===== config.mk =====
export PLATFORM = ihp-sg13g2
export DESIGN_NAME = aipp_trigger_queue
export DESIGN_NICKNAME = d
export VERILOG_FILES = /design/src/rtl/aipp_trigger_queue.sv
export SDC_FILE = /design/constraint.sdc
export NUM_CORES = 1
export LEC_CHECK = 0
export ABC_AREA = 1
export BUFFER_PORTS_ARGS = -buffer_cell sg13g2_buf_2
export CORE_UTILIZATION = 45
export CTS_CLUSTER_DIAMETER = 60
export DETAILED_ROUTE_END_ITERATION = 10
export PLACE_DENSITY = 0.66
export SLEW_MARGIN = 40
export SYNTH_ARGS = -nofsm -noshare
export SYNTH_HDL_FRONTEND = slang
export SYNTH_SLANG_ARGS = --single-unit

===== constraint.sdc =====
create_clock -name clk -period 1.75 [get_ports clk]
set_input_delay 0.2625 -clock clk [delete_from_list [all_inputs] [get_ports clk]]
set_output_delay 0.2625 -clock clk [all_outputs]
set_load 0.01 [all_outputs]

===== src/rtl/aipp_trigger_queue.sv =====
// Descriptor queue in front of the AIPP fast-path LUT stage: classifies payload length into an
// intensity index, buffers it, and issues one trigger at a time once the fast path is idle.
module aipp_trigger_queue #(
  parameter int DEPTH       = 8,
  parameter int LEN_SHIFT   = 10,
  parameter int GUARD_CYC   = 2,
  parameter int ACK_TIMEOUT = 4
) (
  input  logic                     clk,
  input  logic                     rst_n,
  input  logic                     pkt_valid,
  input  logic [15:0]              pkt_len,
  input  logic                     vrm_trigger,
  output logic                     packet_trigger,
  output logic [3:0]               intensity_idx,
  output logic [$clog2(DEPTH):0]   fifo_level,
  output logic                     fifo_full,
  output logic [15:0]              drop_count,
  output logic                     err_no_ack
);

  localparam int PTR_W   = $clog2(DEPTH);
  localparam int LVL_W   = PTR_W + 1;
  localparam int CNT_MAX = (ACK_TIMEOUT > GUARD_CYC) ? ACK_TIMEOUT : ((GUARD_CYC > 1) ? GUARD_CYC : 1);
  localparam int CNT_W   = $clog2(CNT_MAX + 1);

  localparam logic [CNT_W-1:0] ACK_LAST = CNT_W'(ACK_TIMEOUT - 1);
  localparam logic [CNT_W-1:0] GAP_LAST = (GUARD_CYC > 0) ? CNT_W'(GUARD_CYC - 1) : '0;
  localparam logic [LVL_W-1:0] LVL_FULL = LVL_W'(DEPTH);

  typedef enum logic [1:0] {
    IDLE,
    WAIT_RISE,
    WAIT_FALL,
    GAP
  } state_t;

  state_t             state_q, state_d;
  logic [CNT_W-1:0]   cnt_q, cnt_d;
  logic [PTR_W-1:0]   wr_ptr, rd_ptr;
  logic [LVL_W-1:0]   level_q, level_d;
  logic               full_q;
  logic [3:0]         mem [DEPTH];

  logic               pop, push, drop, timeout;
  logic [15:0]        len_shifted;
  logic [3:0]         push_idx;

  // Saturating length classification; only the 4-bit index is ever stored.
  assign len_shifted = pkt_len >> LEN_SHIFT;
  assign push_idx    = (len_shifted > 16'd15) ? 4'hF : len_shifted[3:0];

  // A full FIFO still accepts a descriptor on the cycle its head is popped.
  assign push = pkt_valid && (!full_q || pop);
  assign drop = pkt_valid && !push;

  always_comb begin
    // NOTE: every signal driven here gets a default first so no latch is inferred.
    state_d = state_q;
    cnt_d   = cnt_q;
    pop     = 1'b0;
    timeout = 1'b0;
    unique case (state_q)
      IDLE: begin
        if (level_q != '0 && !vrm_trigger) begin
          pop     = 1'b1;
          cnt_d   = '0;
          state_d = WAIT_RISE;
        end
      end
      WAIT_RISE: begin
        if (vrm_trigger) begin
          state_d = WAIT_FALL;
        end else if (cnt_q == ACK_LAST) begin
          timeout = 1'b1;
          cnt_d   = '0;
          state_d = (GUARD_CYC == 0) ? IDLE : GAP;
        end else begin
          cnt_d = cnt_q + 1'b1;
        end
      end
      WAIT_FALL: begin
        if (!vrm_trigger) begin
          cnt_d   = '0;
          state_d = (GUARD_CYC == 0) ? IDLE : GAP;
        end
      end
      GAP: begin
        if (cnt_q == GAP_LAST) state_d = IDLE;
        else                   cnt_d   = cnt_q + 1'b1;
      end
      default: state_d = IDLE;
    endcase
  end

  always_comb begin
    level_d = level_q;
    unique case ({push, pop})
      2'b10:   level_d = level_q + 1'b1;
      2'b01:   level_d = level_q - 1'b1;
      default: level_d = level_q;
    endcase
  end

  always_ff @(posedge clk or negedge rst_n) begin
    // NOTE: state registers use non-blocking assignments so every flop samples pre-edge values.
    if (!rst_n) begin
      state_q        <= IDLE;
      cnt_q          <= '0;
      wr_ptr         <= '0;
      rd_ptr         <= '0;
      level_q        <= '0;
      full_q         <= 1'b0;
      packet_trigger <= 1'b0;
      intensity_idx  <= 4'h0;
      drop_count     <= 16'h0000;
      err_no_ack     <= 1'b0;
    end else begin
      state_q        <= state_d;
      cnt_q          <= cnt_d;
      level_q        <= level_d;
      full_q         <= (level_d == LVL_FULL);
      packet_trigger <= pop;
      if (pop) begin
        intensity_idx <= mem[rd_ptr];
        rd_ptr        <= rd_ptr + 1'b1;
      end
      if (push) wr_ptr <= wr_ptr + 1'b1;
      if (drop && drop_count != 16'hFFFF) drop_count <= drop_count + 16'd1;
      if (timeout) err_no_ack <= 1'b1;
    end
  end

  // NOTE: queue storage has no reset; an entry is only read after a push has written it.
  always_ff @(posedge clk) begin
    if (push) mem[wr_ptr] <= push_idx;
  end

  assign fifo_level = level_q;
  assign fifo_full  = full_q;

endmodule


# --- Word-level counts from Yosys, hierarchy flattened ---
# Memory sizes are Yosys's and may differ from the RTL's. A register that Yosys moved wholly into a read port is not among the register bits.
# Index checks and enable logic that the tools add are counted.
totals:
  ramBits: 32
  word_cells: 66
  mem_count: 1
  register_bits: 34
mem_list:
  columns: ["name", "words", "word_bits", "read_ports", "rd_ports_with_merged_regs", "write_ports", "line", "source"]
  rows:
  - ["mem", 8, 4, 1, 1, 1, "43", "logic [3:0] mem [DEPTH];"]
op_classes:
  magnitude_cmp: 1
  n_eq_ne: 15
  n_reduce_logical: 13
  n_addsub: 6
  muxes: 21
op_table:
  columns: ["operator", "count"]
  rows:
  - ["$add A16 B1 Y16 const B", 1]
  - ["$ne A16 B16 Y1 const B", 1]
  - ["$mux W3", 5]
  - ["$pmux W3 S4", 1]
  - ["$mux W2", 5]
  - ["$ne A2 B2 Y1 const B", 5]
  - ["$add A3 B1 Y3 const B", 3]
  - ["$pmux W2 S4", 1]
  - ["$pmux W4 S2", 1]
  - ["$reduce_and A4 Y1", 2]
  - ["$mux W1", 7]
  - ["$eq A2 B2 Y1 const B", 3]
  - ["$gt A6 B4 Y1 const B", 1]
  - ["$add A4 B1 Y4 const B", 1]
  - ["$eq A2 B1 Y1 const B", 2]
  - ["$eq A4 B4 Y1 const B", 1]
  - ["$logic_and A1 B1 Y1", 4]
  - ["$logic_not A1 Y1", 4]
  - ["$mux W4", 1]
  - ["$reduce_bool A4 Y1", 1]
  - ["$sub A4 B1 Y4 const B", 1]
  - ["$eq A3 B1 Y1 const B", 1]
  - ["$eq A3 B2 Y1 const B", 1]
  - ["$ne A3 B3 Y1 const B", 1]
  - ["2 further kinds", 2]

# --- Longest topological paths before layout ---
# Gate-level depths: netlist of run 1.
logic_depth:
  depth_word: 9
  mapped_depth: 14

# --- Worst setup path after synthesis of run 1 ---
# Ideal clock, no wire load.
synth_timing:
  kind: "register to register"
  startpoint: "register drop_count[0]"
  endpoint: "register drop_count[13]"
  path_buffers: 2
  slack_ps: 219
  stages_incl_launch_ff: 13
  arrival_ps: 1413
  period_less_slack_ps: 1531
  required_ps: 1632
  setup_time_ps: 118
  cell_sequence: "dfrbpq_1 -> nand2_2 -> nor3_2 -> nand4_1 -> nor3_2 -> nand4_1 -> nor3_2 -> nand3_1 -> buf_4 -> buf_8 -> nand2_1 -> nand2_2 -> nand2_2"
synth_between:
  elab_chain_cells: 2
  elab_cells_between_ends: 3
  cone_classes: "add/sub (1); eq/ne (1); reduce/logical (1)"
synth_lines:
  columns: ["item", "line", "source"]
  rows:
  - ["from (decl)", "18", "output logic [15:0] drop_count,"]
  - ["from (signal assigned)", "129", "if (drop && drop_count != 16'hFFFF) drop_count <= drop_count + 16'd1;"]
  - ["branches (longest 2 deep; another with $add A16 B1 Y16)", null, null]
# Several ways; the timed one is not identified.
# A chain may end at the register's enable or synchronous reset.

# --- Final worst setup path of run 1 ---
layout_timing:
  startpoint: "register drop_count[0]"
  endpoint: "register drop_count[10]"
# The elaborated chain is that of the path after synthesis.

==> impl_results.md, run 1 <==
- Outcome: complete, but fails checks
- Failing checks: max-fanout violations
- Count leader, synth: nand2_1
- XOR/XNOR share of the synthesized area: under 10%
- Final setup fails: 0
- Fin Setup TNS: 0 ps
- H-tree levels: 4
- Main combinational cell family by area after synthesis: simple AND/OR/NAND/NOR gates
- Leak pwr: 399 nW
- Min cycle time layout: 1640 ps
- Total GRT Usage: 6.29%
- Synth unique cells: 25
- Register area share after synthesis: around 55%
- CP Buf/Inv Count: 3
- Top cell type's share of synthesized area: 55.3%
- Area growth syn-to-layout: 18.6%
- Site Rows: 30
- Initial drt markers: about 160
- Antenna cells: 0
- Vias: roughly 2.9k
- Final instance area: 7360 sq um
- Fillcell total: 751
- Synth Cell Area: just over 6000 sq um
- Seq cells post-synth: 70
- Avg Synthesized Cell Area: 15.8 sq um
- Largest cells by area after synthesis: dfrbpq_1 55%, nand2_1 8.8%, o21ai_1 7.2%, inv_1 4.3%, nand3_1 4.0%
- Largest net degree at the start of global routing: 17
- Metal4 usage: 0%
- Share of cells above drive strength 1: 14.6%
- First-pass GRT wire length: 16900 um
- TritonCTS sink count: 70
- Initial DRT Pass Iterations: 4
- Worst r2r path cells: 13
- CP Max Fanout: 7
- Compound-Gate Fraction of Synth Area: between 10% and 20%
- Initial core utilization: 46.9%
- HPWL Detailed: 7810 um
- Vias per cell: ~5.6
- YS warnings: 1
- Metal2 Track Usage GR: between 10% and 20%
- Slowest stage delay, CP: 210 ps
- Worst reg2reg startpoint: drop_count[0]
- Critical setup path kind: reg -> reg
- Full die area: between 20000 and 25000 sq um
- Final WL: 10400 um
- CTS tree: done
- Clk Latency, worst-skew pair: around 330 ps
- Drc violations: 0
- Max-fanout violation count: 1
- Fin crit share: 93.6%
- Reg2reg end: drop_count[10]
- CP cell instances: nand2_2 -> nor3_2 -> nand4_1 -> buf_2 -> nor3_2 -> nand4_1 -> nor3_2 -> nand3_1 -> buf_4 -> buf_2 -> nand2_1 -> nand2_1 -> nand2_1
- Gr busiest metal: Metal2
- Rel. slew slack: 77.2%
- Hold Vio Cnt, Final: 0
- Die Ht: 152 um
- Cells after synthesis: roughly 390
- Maximum VDD drop: 20200 uV
- Routed length per instance: 20.2 um
- I/O Pins: 47
- DIE WIDTH: 152 um
- Final setup skew: between 2 and 3 ps
- Arrival time worst endpoint: 1850 ps
- Slowest cell on crit path: dfrbpq_2
- Core ar.: between 10000 and 15000 sq um
- Port Buffers: 36
- Metal3 Usage GRT: 9.62%
- Clock buffer count from CTS: 17
- Post-synth top area cell: dfrbpq_1
- Maxcap violations: 0
- Pre-CTS setup slack: about 110 ps
- Root buf cell: buf_4
- Vias in the first global route: 2814
- Critical path launch point type: flip-flop
- Grt total ovfl: 0
- Longest Clk Path Bufs: 2
- Simple-gate portion of the synthesized area: 22.5%
- Final ANT Viol Nets: 0
- Setup slack, reg-to-reg: roughly 110 ps
- Max frequency: 0.610 GHz
- Number of nets in the layout: 524
- Synth top cells by count: 75 x nand2_1, 70 x dfrbpq_1, 49 x inv_1, 49 x o21ai_1, 27 x nand3_1
- Tightest Hold Check Type: in -> async
- PnR worst setup slack: 112 ps
- CP required: 1960 ps
- Synth Flop Type: dfrbpq_1
- Max-slew violations: 0
- Number of antenna violations at the first check in global routing: 0
- Slew @ Worst Pin: between 500 and 600 ps
- Mux contribution to synthesized area: 0.293%
- GP Congestion: 0.473
- CP endpoint kind: flip-flop
- Worst-path clk slew: 30 ps
- Pwr dens: just under 800 nW/um^2
- Worst path top cell family by delay: simple AND/OR/NAND/NOR gates
- Crit. path cell count: 13
- Placed inst area: 6820 sq um
- Tap cells: 0
## where the power goes
part / switching (mW) / internal [mW]
Sequential: 0.257 / 3.05
Combinational: 0.797 / 0.538
Clock: 0.444 / 0.704
## stage by stage
| stage | hold WS [ps] | power [mW] | util [%] | instances |
|---|---|---|---|---|
| 2_1_floorplan | 266 | 4.20 | - | 423 |
| 3_3_place_gp | 276 | 4.59 | 51.6 | 474 |
| 3_5_place_dp | 280 | 4.65 | 51.6 | 474 |
| 4_1_cts | 162 | 5.81 | 54.9 | 501 |
| 5_1_grt | 157 | 6.12 | 55.6 | 512 |
| 6_report | 176 | 5.79 | 55.6 | 512 |
## cell usage in the layout, fill, tap and decap left out
cell,instances
a221oi_1,5
or2_1,1
xnor2_1,11
a22oi_1,5
tiehi,32
nand3b_1,1
mux2_1,1
nor2b_1,1
a21o_1,2
nand2b_1,6
buf_4,2
nand2_1,75
nor3_2,3
nand3_1,27
nand2_2,13
a21oi_1,17
nor2_1,21
buf_8,16
buf_1,35
xor2_1,2
o21ai_1,49
dfrbpq_2,2
buf_2,39
nand4_1,4
nor3_1,15
dfrbpq_1,68
inv_1,59
## worst register-to-register path, stage delays in order (launching register included)
cell	delay (ps)
dfrbpq_2	210
nand2_2	70
nor3_2	110
nand4_1	120
buf_2	110
nor3_2	110
nand4_1	190
nor3_2	150
nand3_1	110
buf_4	110
buf_2	100
nand2_1	40
nand2_1	50
nand2_1	40
## repair_timing
action,CTS,global route
hold buffers,0,0
setup buffers,0,11
setup endpoints to repair,0,14
resized for setup,0,3
## area by class of cell
| class | count | area, sq um | area share, % |
|---|---|---|---|
| inverter | 49 | 267 | 3.63 |
| timing repair buffer | 75 | 622 | 8.46 |
| clock buffer | 17 | 392 | 5.33 |
| sequential | 70 | 3430 | 46.7 |
| multi-input combinational | 259 | 2360 | 32.0 |
| tie | 32 | 232 | 3.16 |
| clock inverter | 10 | 54.4 | 0.740 |
## kinds of logic (layout without fill, tap and decap cells)
logic type             after synthesis  count (layout)
AND/OR/NAND/NOR                    167             167
XOR/XNOR                            13              13
flip-flops                          70              70
other                                1              32
AO/OA/AOI/OAI                       78              78
buffers and inverters               62             151
multiplexers                         1               1
## state kept, by name (all words and copies together), names as in the netlist
| name | cells |
|---|---|
| drop_count | 16 |
| packet_trigger | 1 |
| intensity_idx | 4 |
| wr_ptr | 3 |
| state_q | 2 |
| cnt_q | 3 |
| fifo_level | 4 |
| err_no_ack | 1 |
| fifo_full | 1 |
| rd_ptr | 3 |
| mem | 32 |
## per-layer routing
metal,up-vias,wire length (um)
Metal5,-,0
Metal1,1538,-
Metal3,59,4380
Metal4,0,299
Metal2,1282,5680
## worst max-delay path by stage
stage,endpoint,startpoint,slack [ps]
global route,drop_count[10],drop_count[1],-50
detailed placement,drop_count[1],fifo_level[0],110
global placement,drop_count[9],fifo_level[0],140
finish,drop_count[10],drop_count[0],110
floorplan,drop_count[13],drop_count[0],220
CTS,drop_count[10],drop_count[0],90
(Power assumes the default switching activity.)
==> run 2, diff against run 1 <==
REMOVE_ABC_BUFFERS = 1   (was not set)
==> impl_results.md, run 2 (synthesis gave the netlist of run 1 again) <==
- Outcome: complete, but fails checks
- Failing checks: max-fanout violations
- Rel. slew slack: 87.9%
- Clk Latency, worst-skew pair: 330 ps
- Metal3 WL: around 4600 um
- Final setup skew: 4.69 ps
- Die Ht: approximately 150 um
- Initial drt markers: about 160
- I/O Pins: 47
- Initial core utilization: 46.9%
- CTS tree: done
- Placed Cells: 477
- Metal4 WL: 130 um
- Top reg by flops: mem
- DIE WIDTH: 152 um
- Number of nets in the layout: 523
- Worst r2r path cells: 11
- Share of cells above drive strength 1: about 17%
- Vias per cell: 5.56
- Metal2 WL: 5660 um
- H-tree levels: 4
- Total GRT Usage: 6.46%
- Final setup fails: 0
- CP Max Fanout: 7
- Antenna cells: 0
- GP Congestion: 0.522
- Total Power: 5.78 mW
- Commonest non-fill, non-tap cell in the layout: dfrbpq_1
- Sw frac: 25.7%
- Commonest cells after routing, fill and taps aside: 67 x dfrbpq_1, 66 x nand2_1, 59 x inv_1, 49 x o21ai_1, 37 x buf_2
- Vias: 2842
- Worst reg2reg startpoint: drop_count[0]
- Maximum VDD drop: approximately 5800 uV
- Slew @ Worst Pin: ~300 ps
- Comb power frac: about 23%
- Vias in the first global route: 2928
- Max frequency: 0.608 GHz
- Final ANT Viol Nets: 0
- Biggest regs: mem: 32 flops, drop_count: 16 flops
- Sequential power share: 57.3%
- Min cycle time layout: 1650 ps
- Pwr dens: 780 nW/um^2
- Number of antenna violations at the first check in global routing: 0
- Routed length per instance: 20.4 um
- Full die area: 23200 sq um
- Final std cells w/o fill: 511
- DR top layer: Metal4
- Fin Setup TNS: 0 ps
- Critical setup path kind: reg -> reg
- CP required: 1970 ps
- CP endpoint kind: flip-flop
- Site Rows: 30
- Max reg flops: 32
- Leak pwr: approximately 400 nW
- Switch Pwr: 1.49 mW
- Grt total ovfl: 0
- Drc violations: 0
- Max-slew violations: 0
- First-pass GRT wire length: 17300 um
- Tap cells: 0
- Setup slack, reg-to-reg: 100 ps
- Port Buffers: 36
- Root buf cell: buf_4
- Tightest Hold Check Type: in -> async
- Pre-CTS setup slack: just over 60 ps
- Final WL: 10400 um
- Core ar.: between 10000 and 15000 sq um
- Arrival time worst endpoint: ~1900 ps
- CP startpoint: drop_count[0]
- Post-CTS Hold Buffers: 0
- Longest Clk Path Bufs: 2
- RSZ-0062 raised after global routing: true
- Max-fanout violation count: 1
- Reg2reg end: drop_count[1]
- Initial DRT Pass Iterations: 4
- Setup crit end: drop_count[1]
- Hold Vio Cnt, Final: 0
- Clock buffer count from CTS: 17
- HPWL Detailed: 7720 um
- Maxcap violations: 0
- Area growth syn-to-layout: 19.5%
- Fin crit share: 94.1%
- PnR worst setup slack: about 100 ps
- Worst-path clk slew: 30 ps
- Clock share of power: between 20% and 30%
- Cell-internal power: 4.29 mW
- Largest net degree at the start of global routing: 17
- Critical path launch point type: flip-flop
- TritonCTS sink count: 70
[run 2: how the worst min path moves through the flow]
stage	slack, ps	startpoint	cells past startpoint	to
after global placement	270	err_no_ack	1	err_no_ack
after global routing	130	rst_n	1	drop_count[8]
after detailed placement	280	mem[0][1]	2	mem[0][1]
after CTS	150	rst_n	1	drop_count[8]
final	160	rst_n	1	drop_count[8]
after floorplan	270	mem[0][1]	2	mem[0][1]
[run 2: cell type report]
type / count / area (sq um)
Tie cell: 32 / 232
Multi-Input combinational cell: 259 / 2390
Clock buffer: 17 / 392
Sequential cell: 70 / 3430
Timing Repair Buffer: 74 / 644
Clock inverter: 10 / 54.4
Inverter: 49 / 267
Fill cell: 756 / 5820
[run 2: per-layer routing]
layer,global-route usage [%],vias up
Metal1,-,1541
Metal4,0,0
Metal2,16.1,1259
Metal3,10.4,42
Metal5,0,-
[run 2: power by group through the flow]
stage / registers (mW) / clock network [mW] / logic (mW)
after global routing: 3.37 / 1.25 / 1.50
after CTS: 3.31 / 1.18 / 1.31
after global placement: 3.32 / 0 / 1.27
after detailed placement: 3.33 / 0 / 1.30
final: 3.31 / 1.16 / 1.31
after floorplan: 3.31 / 0 / 0.869
[run 2: critical path, cell delays in order (launching register included)]
cell and delay, ps:
dfrbpq_2 210, nand2_2 70, nor3_2 130, nand4_1 190, nor3_2 140, nand4_1 170
nor3_2 150, nand3_1 120, buf_4 130, buf_2 100, nand3_1 50, nand2_1 60
[run 2: what timing repair did]
action	CTS	global route
gates resized for setup	0	17
setup endpoints to repair	0	14
setup buffers	0	8
[run 2: stage by stage]
step | util [%] | area [sq um] | hold WS [ps]
finish | 56.0 | 7410 | 158
global route | 56.0 | 7410 | 132
floorplan | - | 6280 | 266
global placement | 51.7 | 6840 | 274
detailed placement | 51.7 | 6840 | 281
CTS | 55.1 | 7290 | 148
==> run 3, diff against run 2 <==
CORE_UTILIZATION = 50   (was 45)
PLACE_DENSITY = 0.72   (was 0.66)
==> impl_results.md, run 3 (synthesis gave the netlist of run 1 again) <==
- Worst-path clk slew: 30 ps
- Final instance area: 7340 sq um
- Antenna cells: 0
- Metal4 WL: 285 um
- Final WL: 10300 um
- Clk Latency, worst-skew pair: ~330 ps
- Tap cells: 0
- HPWL Detailed: between 7000 and 8000 um
- Final setup skew: between 3 and 4 ps
- Die Ht: around 150 um
- Slew @ Worst Pin: 384 ps
- Number of antenna violations at the first check in global routing: 0
- Hold Vio Cnt, Final: 0
- Leak pwr: 337 nW
- Biggest regs: mem: 32 flops, drop_count: 16 flops
- Post-CTS Hold Buffers: 0
- Setup slack, reg-to-reg: roughly 150 ps
- Pwr dens: 786 nW/um^2
- Placed inst area: around 6800 sq um
- Metal3 WL: 4550 um
- Full die area: 21400 sq um
- Final ANT Viol Nets: 0
- Clock buffer count from CTS: 17
- Top reg by flops: mem
- PnR worst setup slack: 152 ps
- Initial drt markers: 130
- Rel. slew slack: a little over four fifths
- CTS tree: done
- Drc violations: 0
- First-pass GRT wire length: 16600 um
- Min cycle time layout: 1600 ps
- Root buf cell: buf_4
- Critical path launch point type: flip-flop
- Max frequency: 0.626 GHz
- Port Buffers: 36
- Site Rows: 29
- Total GRT Usage: 6.79%
- Number of nets in the layout: 520
- Vias per cell: between 5 and 6
- GP Congestion: 0.513
- Vias: 2859
- Fin crit share: 91.3%
- Max-fanout violation count: 1
- Largest net degree at the start of global routing: 17
- Maximum VDD drop: 8580 uV
- Fillcell total: 652
- Metal2 WL: 5490 um
- Worst reg2reg startpoint: drop_count[2]
- Initial DRT Pass Iterations: 4
- Total Power: about 5.8 mW
- I/O Pins: 47
- Fin Setup TNS: 0 ps
- CP endpoint kind: flip-flop
- Routed length per instance: ~20 um
- Worst r2r path cells: 12
- Arrival time worst endpoint: 1810 ps
- Reg2reg end: drop_count[6]
- Reg area: 3430 sq um
- Pre-CTS setup slack: 120 ps
- TritonCTS sink count: 70
- Grt total ovfl: 0
- Area growth syn-to-layout: 18.3%
- Outcome: complete, but fails checks
- Critical setup path kind: reg -> reg
- Initial core utilization: 51.0%
- Maxcap violations: 0
- Tightest Hold Check Type: in -> async
- Final setup fails: 0
- Commonest non-fill, non-tap cell in the layout: nand2_1
- Vias in the first global route: 2810
- Core ar.: 12200 sq um
- Commonest cells after routing, fill and taps aside: 74 x nand2_1, 69 x dfrbpq_1, 59 x inv_1, 49 x o21ai_1, 40 x buf_2
- Max-slew violations: 0
- DIE WIDTH: 146 um
- CP Max Fanout: 8
- Multi-input logic area: between 2000 and 2500 sq um
- Longest Clk Path Bufs: 2
- H-tree levels: 4
- Max reg flops: 32
- CP required: 1960 ps
- Failing checks: max-fanout violations
- Share of cells above drive strength 1: ~15%
==> run 3: changes by cell type in the layout (fill, tap and decap cells not counted), sizes merged <==
cell,change
buf,-3
==> run 3: layout make-up <==
| class | count | share of cell area (%) |
|---|---|---|
| clock buffer | 17 | 5.34 |
| clock inverter | 10 | 0.742 |
| inverter | 49 | 3.64 |
| multi-input combinational | 259 | 32.2 |
| sequential | 70 | 46.8 |
| tie | 32 | 3.17 |
| timing repair buffer | 71 | 8.11 |
==> run 3: through the flow <==
stage / instances / utilization [%] / hold slack [ps]
floorplan: 410 / - / 266
global placement: 474 / 56.2 / 274
detailed placement: 474 / 56.2 / 275
CTS: 501 / 59.8 / 154
global route: 508 / 60.4 / 144
finish: 508 / 60.4 / 170
==> run 3: what timing repair did <==
item | 4_1_cts | 5_1_grt
setup buffers | 0 | 7
setup endpoints to repair | 0 | 14
gates resized for setup | 0 | 4
==> run 3: worst max-delay path by stage <==
stage	from	to	slack, ps	cells past startpoint
floorplan	drop_count[0]	drop_count[0]	-150	10
global placement	drop_count[1]	drop_count[7]	170	12
detailed placement	drop_count[1]	drop_count[8]	120	12
CTS	drop_count[1]	drop_count[8]	100	12
global route	drop_count[2]	drop_count[6]	-4	12
finish	drop_count[2]	drop_count[6]	150	12
==> run 3: layer usage <==
| metal | track usage [%] | part of all wire [%] |
|---|---|---|
| Metal5 | 0 | 0 |
| Metal4 | 0.0432 | 2.8 |
| Metal3 | 10.8 | 44 |
| Metal2 | 17.1 | 53 |
==> run 3: where the power goes <==
part / switching [mW] / internal, mW
Clock: 0.434 / 0.705
Combinational: 0.791 / 0.531
Sequential: 0.253 / 3.05
==> run 3: critical path, cell delays in order (launching register included) <==
cell      delay (ps)
dfrbpq_1         220
inv_1             80
nor3_2           120
nand4_1          170
nor3_2           140
nand4_1          170
nor3_2           130
nand3_1          110
buf_2            130
buf_4            100
nand2_1           40
nand2_1           50
nand2_1           30
